<file path="src/rtl/csa_exp_pkg.sv">
// Shared constants and types for the multiplier exponent path.
// Latency: n/a (declarations only).
// Backpressure: n/a.
package csa_exp_pkg;

    localparam int EXP_W = 5;
    localparam int BIAS  = (1 << (EXP_W - 1)) - 1;
    // Wide enough to hold expA + expB + inc - BIAS as a signed value.
    localparam int SUM_W = EXP_W + 2;

    typedef logic [EXP_W-1:0] exp_t;
    typedef logic [SUM_W-1:0] sum_t;

    // -BIAS as a SUM_W-bit two's-complement constant, the third CSA operand.
    localparam sum_t NEG_BIAS = sum_t'(-BIAS);

endpackage

</file>
<file path="src/rtl/csa_exp_if.sv">
// Operand/result bundle of the exponent path.
// Latency: n/a (wiring only).
// Backpressure: none; one operand set per cycle, results never stall.
interface csa_exp_if;
    import csa_exp_pkg::*;

    exp_t expA;
    exp_t expB;
    logic inc;
    exp_t exp;
    logic ovf;
    logic unf;

    // Producer of operands / consumer of the result.
    modport master (
        output expA, expB, inc,
        input  exp, ovf, unf
    );

    // The exponent datapath itself.
    modport slave (
        input  expA, expB, inc,
        output exp, ovf, unf
    );

endinterface

</file>
<file path="src/rtl/csa_exp_fa_cell.sv">
// One-bit full adder used for both the CSA row and the ripple CPA.
// Latency: combinational.
// Backpressure: none.
module fa_cell (
    input  logic a,
    input  logic b,
    input  logic cin,
    output logic s,
    output logic cout
);

    assign s    = a ^ b ^ cin;
    assign cout = (a & b) | (a & cin) | (b & cin);

endmodule

</file>
<file path="src/rtl/csa_exp.sv">
// Exponent path: registered (expA + expB + inc - BIAS) with overflow/underflow flags.
// Latency: 1 cycle, fully pipelined, one operand set accepted per cycle.
// Backpressure: none; no handshake, output register updates every edge.
module csa_exp
    import csa_exp_pkg::*;
(
    input  logic       clk,
    input  logic       rst,
    csa_exp_if.slave   bus
);

    sum_t                op_a;
    sum_t                op_b;
    sum_t                csa_s;
    sum_t                csa_c;
    logic [SUM_W-2:0]    csa_cy;
    logic                csa_cy_unused;
    logic [SUM_W-1:0]    cpa_ci;
    logic                cpa_cy_unused;
    sum_t                cpa_r;

    exp_t                exp_d, exp_q;
    logic                ovf_d, ovf_q;
    logic                unf_d, unf_q;
    logic                sign;

    assign op_a = {{(SUM_W-EXP_W){1'b0}}, bus.expA};
    assign op_b = {{(SUM_W-EXP_W){1'b0}}, bus.expB};

    // 3:2 reduction of expA, expB and -BIAS; the MSB carry falls off the word.
    for (genvar i = 0; i < SUM_W; i++) begin : g_csa
        if (i < SUM_W - 1) begin : g_body
            fa_cell u_fa (
                .a    (op_a[i]),
                .b    (op_b[i]),
                .cin  (NEG_BIAS[i]),
                .s    (csa_s[i]),
                .cout (csa_cy[i])
            );
        end else begin : g_top
            fa_cell u_fa (
                .a    (op_a[i]),
                .b    (op_b[i]),
                .cin  (NEG_BIAS[i]),
                .s    (csa_s[i]),
                .cout (csa_cy_unused)
            );
        end
    end

    assign csa_c = {csa_cy, 1'b0};

    // Ripple CPA over sum/carry vectors; inc rides in as the LSB carry-in.
    assign cpa_ci[0] = bus.inc;
    for (genvar i = 0; i < SUM_W; i++) begin : g_cpa
        if (i < SUM_W - 1) begin : g_body
            fa_cell u_fa (
                .a    (csa_s[i]),
                .b    (csa_c[i]),
                .cin  (cpa_ci[i]),
                .s    (cpa_r[i]),
                .cout (cpa_ci[i+1])
            );
        end else begin : g_top
            fa_cell u_fa (
                .a    (csa_s[i]),
                .b    (csa_c[i]),
                .cin  (cpa_ci[i]),
                .s    (cpa_r[i]),
                .cout (cpa_cy_unused)
            );
        end
    end

    assign sign = cpa_r[SUM_W-1];

    // Low bits pass straight through; flags classify the signed SUM_W-bit result.
    always_comb begin
        exp_d = cpa_r[EXP_W-1:0];
        // Negative or exactly zero lands in the zero/subnormal range.
        unf_d = sign | (cpa_r == '0);
        // Non-negative and either past the field width or hitting all-ones (inf/NaN).
        ovf_d = ~sign & ((|cpa_r[SUM_W-2:EXP_W]) | (&cpa_r[EXP_W-1:0]));
    end

    // Output register with synchronous reset taking priority over data.
    always_ff @(posedge clk) begin
        if (rst) begin
            exp_q <= '0;
            ovf_q <= 1'b0;
            unf_q <= 1'b0;
        end else begin
            exp_q <= exp_d;
            ovf_q <= ovf_d;
            unf_q <= unf_d;
        end
    end

    assign bus.exp = exp_q;
    assign bus.ovf = ovf_q;
    assign bus.unf = unf_q;

endmodule

</file>
<file path="src/flat_wrapper.sv">
// flat-port wrapper written by rule: the top's interface ports become plain ports
module csa_exp_flat import csa_exp_pkg::*;
  (clk, rst, bus_expA, bus_expB, bus_inc, bus_exp, bus_ovf, bus_unf);
  csa_exp_if bus_i ();
  input  logic clk;
  input  logic rst;
  input wire logic [$bits(bus_i.expA)-1:0] bus_expA;
  input wire logic [$bits(bus_i.expB)-1:0] bus_expB;
  input wire logic [$bits(bus_i.inc)-1:0] bus_inc;
  output wire logic [$bits(bus_i.exp)-1:0] bus_exp;
  output wire logic [$bits(bus_i.ovf)-1:0] bus_ovf;
  output wire logic [$bits(bus_i.unf)-1:0] bus_unf;
  assign bus_i.expA = bus_expA;
  assign bus_i.expB = bus_expB;
  assign bus_i.inc = bus_inc;
  assign bus_exp = bus_i.exp;
  assign bus_ovf = bus_i.ovf;
  assign bus_unf = bus_i.unf;
  csa_exp u_core (.clk(clk), .rst(rst), .bus(bus_i));
endmodule
</file>
<file path="config.mk">
export PLATFORM = asap7
export DESIGN_NAME = csa_exp_flat
export DESIGN_NICKNAME = d
export VERILOG_FILES = /design/src/rtl/csa_exp_pkg.sv /design/src/rtl/csa_exp_if.sv /design/src/rtl/csa_exp_fa_cell.sv /design/src/rtl/csa_exp.sv /design/src/flat_wrapper.sv
export SDC_FILE = /design/constraint.sdc
export NUM_CORES = 1
export LEC_CHECK = 0
export BUFFER_PORTS_ARGS = -buffer_cell BUFx2_ASAP7_75t_R
export CORE_MARGIN = 1.2
export CORE_UTILIZATION = 40
export CORNER = TC
export DETAILED_ROUTE_END_ITERATION = 10
export PLACE_DENSITY = 0.61
export REMOVE_ABC_BUFFERS = 1
export SLEW_MARGIN = 20
export SYNTH_ARGS = -nofsm -noshare
export SYNTH_HDL_FRONTEND = slang
export SYNTH_SLANG_ARGS = --single-unit
</file>
<file path="constraint.sdc">
# times in ps, capacitances in fF
create_clock -name clk -period 507 [get_ports clk]
set_clock_uncertainty 15 [all_clocks]
set_input_delay 25.35 -clock clk [delete_from_list [all_inputs] [get_ports clk]]
set_output_delay 25.35 -clock clk [all_outputs]
set_load 1 [all_outputs]
</file>
==> flow_summary.yaml, run 1 <==
worst_setup_path:
  critPathKind: "primary input to flop"
  timing.critical_path.slowest_stage_cell: "OR4x1"
  crit_top_cell: "OA211x2"
  crit_fanout: 6
  cp.arrival_ps: 262
  crit_family: "compound AO/OA/AOI/OAI gates"
  crit_path_start_kind: "primary input"
  crit_buf_inv: 1
  worst_ep_required_time_ps: 515
  cp_cell_sequence: "BUFx2 -> XOR2x2 -> AO21x2 -> OA211x2 -> OA211x2 -> XNOR2x1 -> OR4x1 -> AOI211x1"
  slowest_delay_ps: 39
  crit_path_end_kind: "flop"
grt:
  grt_pass1_wl_um: 236
  track_usage_pct: 3.63
  grt_max_degree: 12
  grt_pass1_vias: 614
  grt_overflow: 0
power:
  ir_worst_vdd_mv: 1.36
  p_per_area_nw_per_um2: 5030
  power_mw: 0.0589
  p_leak_nw: 8.65
die:
  die_w_um: 7.16
  core-area_um2: 21.6
  fp.dieH_um: 7.16
  rows: 17
  pin_count: 20
  initial_core_util_pct: 42.1
  die_area_um2: 51.3
clocking:
  cts_tree: "done"
  cts_setup_buffers: 0
  path_clk_slew_ps: 14
  cts_buffers: 3
  cts_sinks: 7
  htree_levels: 1
  clockRootBuffer: "BUFx2"
  cts.path.max_buffers: 2
placement:
  finalWeightedCongestion: 0.481
  numPortBuffers: 19
  place.detailed.hpwl_um: 124
routing:
  drtAntennaViolNets: 0
  num_vias: 675
  drtPass1Iterations: 1
  drt_iter0_drc: 0
  viasPerCell: 5.15
  wl_per_cell_um: 1.03
  drc: 0
  finalWirelength_um: 135
sta:
  setup_viol: 0
  tightestPinTransition_ps: 43.4
  timing.final.crit_period_ps: 255
  hold_violations: 0
  relSlewSlack_pct: 86.4
  finalSetupTns_ps: 0
  slew_viol_final: 0
  min_period_over_period_pct: 50.2
  hold_ws_ps: 10.5
  rsz0062_at_grt: "false"
  fmax_ghz: 3.93
logic_synthesis:
  synth_top_flop_cell: "DFFHQNx1"
  ys_ff_latch: 7
  yosys-top-cells-area: "DFFHQNx1, XNOR2x2, XOR2x2"
  post-synth-top-area-fraction_pct: 22.5
  ys_seq_area_share_pct: 22.5
  synth_async_sr_flop_share_pct: 0
  yosysUniqueCellTypes: 26
  synth_cells: 74
  syn_area_um2: 9.07
  syn_avg_cell_area_um2: 0.123
  ys_warn_count: 1
  yosysTopAreaCell: "DFFHQNx1"
cells_and_area:
  n_antenna_cell: 0
  syn_to_final_growth_pct: 29.3
  drive_above_1_share_pct: 53.6
  fin_nets: 112
  final_util_pct: 54.4
run_status:
  status: "completed"
worst_hold_path:
  min_path_type: "primary input to flop"
run:
  drv_cap: 0
-- cell usage after synthesis (2+ instances only) --
master     n
INVx1     13
DFFHQNx1   7
AND2x2     6
XNOR2x2    6
XOR2x2     5
NAND2x1    4
NOR2x1     4
OA211x2    4
OR3x1      4
AO21x1     3
OA21x2     2
OAI21x1    2
-- path summary, 6_finish.rpt --
check | startpoint | to | depth (start not counted)
min | rst | u_core.bus.exp[2] | 3
max | bus_expA[1] | u_core.bus.ovf | 8
-- timing repair --
action,4_1_cts,5_1_grt
hold buffers,1,0
endpoints found under the hold margin,4,0
gates resized for setup,0,0
-- per-layer routing --
metal  track usage [%]  wire [µm]  up-vias
M3                6.94         62       27
M7                   0          0        -
M4                1.74          8       12
M5                2.21          7        0
M2                6.98         56      347
M1                   -          -      289
M6                   0          0        0
-- logic make-up after synthesis --
logic type	count (synthesis)	synth area share, %
compound gates	16	22.0
xor+xnor	12	21.4
fa+ha+maj	2	3.70
buf+inv	14	7.23
flops	7	22.5
simple gates	23	23.2
-- registers in the layout (all words and copies together), names as in the netlist --
name	cells
u_core.bus.exp	5
u_core.bus.ovf	1
u_core.bus.unf	1
-- layout make-up --
class                      instances  area (µm²)
fill                             141        9.84
sequential                         7        2.04
inverter                          13       0.569
timing repair buffer              20        1.46
multi-input combinational         53        6.37
clock buffer                       4       0.292
tap                               34       0.991
-- per-stage QoR --
| stage | cells | setup WS (ps) | instance area [µm²] |
|---|---|---|---|
| after floorplan | 73 | 242 | 8.98 |
| after global placement | 126 | 210 | 11.4 |
| after detailed placement | 126 | 208 | 11.4 |
| after CTS | 131 | 253 | 11.7 |
| after global routing | 131 | 248 | 11.7 |
| final | 131 | 252 | 11.7 |
-- report_power, final --
group,internal [mW],switching [mW]
Combinational,0.0136,0.0117
Clock,0.00792,0.00564
Sequential,0.0195,0.000515
Total,0.0411,0.0178
-- cell usage in the layout (no fill, tap or decap), types with 3 or more instances in the layout --
cell type,n
NAND2x1,4
AO21x1,3
XOR2x2,5
OR3x1,4
NOR2x1,4
DFFHQNx1,7
OA211x2,4
BUFx2,24
AND2x2,6
XNOR2x2,6
INVx1,13
Power figures use the tool's default switching activity.
==> run 2: changes to the inputs <==
==> constraint.sdc (replaced) <==
# times in ps, capacitances in fF
create_clock -name clk -period 240 [get_ports clk]
set_clock_uncertainty 15 [all_clocks]
set_input_delay 12 -clock clk [delete_from_list [all_inputs] [get_ports clk]]
set_output_delay 12 -clock clk [all_outputs]
set_load 1 [all_outputs]
==> run 2 against run 1 <==
  * Sequential share of layout area shrank 2.4 points
  * Via count grew 9.2%
  * Core utilization is 8.9 points higher
  * Die area stayed put
  * Routed wire length increased by 4.4%
  * Global-route usage rose by 0.29 points
  * Count of clock-buffer cells in the layout did not move
==> flow_summary.yaml, run 2 (synthesis gave the netlist of run 1 again) <==
worst_setup_path:
  timing.critical_path.slowest_stage_cell: "OR4x1"
  worst_ep_required_time_ps: 248
  cp.arrival_ps: 235
  slowest_delay_ps: 39
  crit_fanout: 4
  endpoint: "u_core.bus.ovf"
  crit_top_cell: "OA211x2"
  crit_path_end_kind: "flop"
  crit_path_start_kind: "primary input"
  cp_cell_sequence: "BUFx2 -> OR2x2 -> OR3x1 -> OA211x2 -> OA211x2 -> XNOR2x1 -> OR4x1 -> AOI211x1"
  crit_start: "bus_expA[0]"
  critPathKind: "primary input to flop"
grt:
  grt_overflow: 0
  grt_max_degree: 8
  grt_pass1_vias: 746
  grt_pass1_wl_um: 261
  track_usage_pct: 3.92
die:
  pin_count: 20
  die_w_um: 7.16
  core-area_um2: 21.6
  die_area_um2: 51.3
  fp.dieH_um: 7.16
  rows: 17
  initial_core_util_pct: 42.1
cells_and_area:
  mostFrequentLayoutCells: "BUFx2, BUFx3, INVx1, DFFHQNx1"
  n_antenna_cell: 0
  seqCellArea_um2: 2.04
  final_common_cell: "BUFx2"
  final_util_pct: 63.2
  drive_above_1_share_pct: 62.2
  multi_input_area_um2: 6.37
  fillers: 136
  syn_to_final_growth_pct: 50.3
  largest_register_ffs: 5
  fin_nets: 134
sta:
  timing.final.crit_period_ps: 227
  finalSetupTns_ps: 0
  fmax_ghz: 4.41
  hold_violations: 0
  fin_ws_ps: 13.0
  setup_viol: 0
  slew_viol_final: 0
  relSlewSlack_pct: 86.2
  tightestPinTransition_ps: 44.2
  min_period_over_period_pct: 94.6
  rsz0062_at_grt: "false"
power:
  comb_power_share_pct: 48.9
  intPower_mw: 0.0989
  p_per_area_nw_per_um2: 10200
  ir_worst_vdd_mv: 3.84
  switching_share_pct: 28.9
  power_frac_seq_pct: 30.5
  p_leak_nw: 11.0
  power.switching_mw: 0.0403
  clockPowerShare_pct: 20.6
placement:
  place_ws_ps: -31.8
  finalWeightedCongestion: 0.482
  place.detailed.hpwl_um: 134
  numPortBuffers: 19
run:
  drv_cap: 0
clocking:
  cts_sinks: 7
  cts_tree: "done"
  cts_resized: 0
  cts_buffers: 3
  path_clk_slew_ps: 14
  htree_levels: 1
  cts_setup_buffers: 0
  cts.path.max_buffers: 2
  clockRootBuffer: "BUFx2"
routing:
  wl_m4_um: 11
  drtAntennaViolNets: 0
  wl_m2_um: 50
  drc: 0
  num_vias: 737
  wl_per_cell_um: 0.922
  drt_iter0_drc: 5
  viasPerCell: 4.82
  drtPass1Iterations: 2
  finalWirelength_um: 141
  wl_m3_um: 70
run_status:
  status: "completed"
worst_hold_path:
  min_path_type: "primary input to flop"
[run 2: power groups by stage]
stage	registers, mW	logic [mW]	clock network (mW)
2_1_floorplan	0.0433	0.0398	0
3_3_place_gp	0.0434	0.0677	0
3_5_place_dp	0.0434	0.0682	0
4_1_cts	0.0424	0.0688	0.0292
5_1_grt	0.0425	0.0719	0.0315
6_report	0.0424	0.0681	0.0287
[run 2: worst min path at each step]
stage	start	end	cells past startpoint
2_1_floorplan	rst	u_core.bus.ovf	1
3_5_place_dp	rst	u_core.bus.ovf	2
4_1_cts	rst	u_core.bus.exp[0]	4
5_1_grt	rst	u_core.bus.exp[0]	4
3_3_place_gp	rst	u_core.bus.ovf	2
6_report	rst	u_core.bus.exp[0]	4
[run 2: per-layer routing]
| metal | track usage, % | up-vias | share of wire (%) |
|---|---|---|---|
| M1 | - | 332 | - |
| M4 | 1.82 | 12 | 7.8 |
| M7 | 0 | - | 0 |
| M6 | 0 | 0 | 0 |
| M5 | 2.38 | 0 | 6.4 |
| M3 | 8.45 | 29 | 50 |
| M2 | 6.47 | 364 | 35 |
[run 2: cell type report]
class / instances / area share, %
sequential: 7 / 15.0
clock buffer: 4 / 2.14
tap: 34 / 7.27
inverter: 13 / 4.17
timing repair buffer: 42 / 24.7
multi-input combinational: 53 / 46.7
[run 2: what timing repair did]
action | in CTS | in global routing
hold endpoints to repair | 4 | 0
hold buffers | 2 | 0
setup endpoints to repair | 0 | 0
[run 2: per-stage QoR]
stage	hold WS (ps)	instance area, µm²	total power, mW	instances
final	7.51	13.6	0.139	153
after global routing	8.44	13.6	0.146	153
after CTS	7.84	13.6	0.140	153
after detailed placement	21.2	13.2	0.112	147
after global placement	21.3	13.2	0.111	147
after floorplan	-6.53	8.98	0.0831	73
[run 2: worst max-delay path: cells and delay by family]
family,cells,cell delay [ps]
XOR/XNOR,1,25
AO/OA/AOI/OAI,3,85
buffers and inverters,1,19
AND/OR/NAND/NOR,3,94
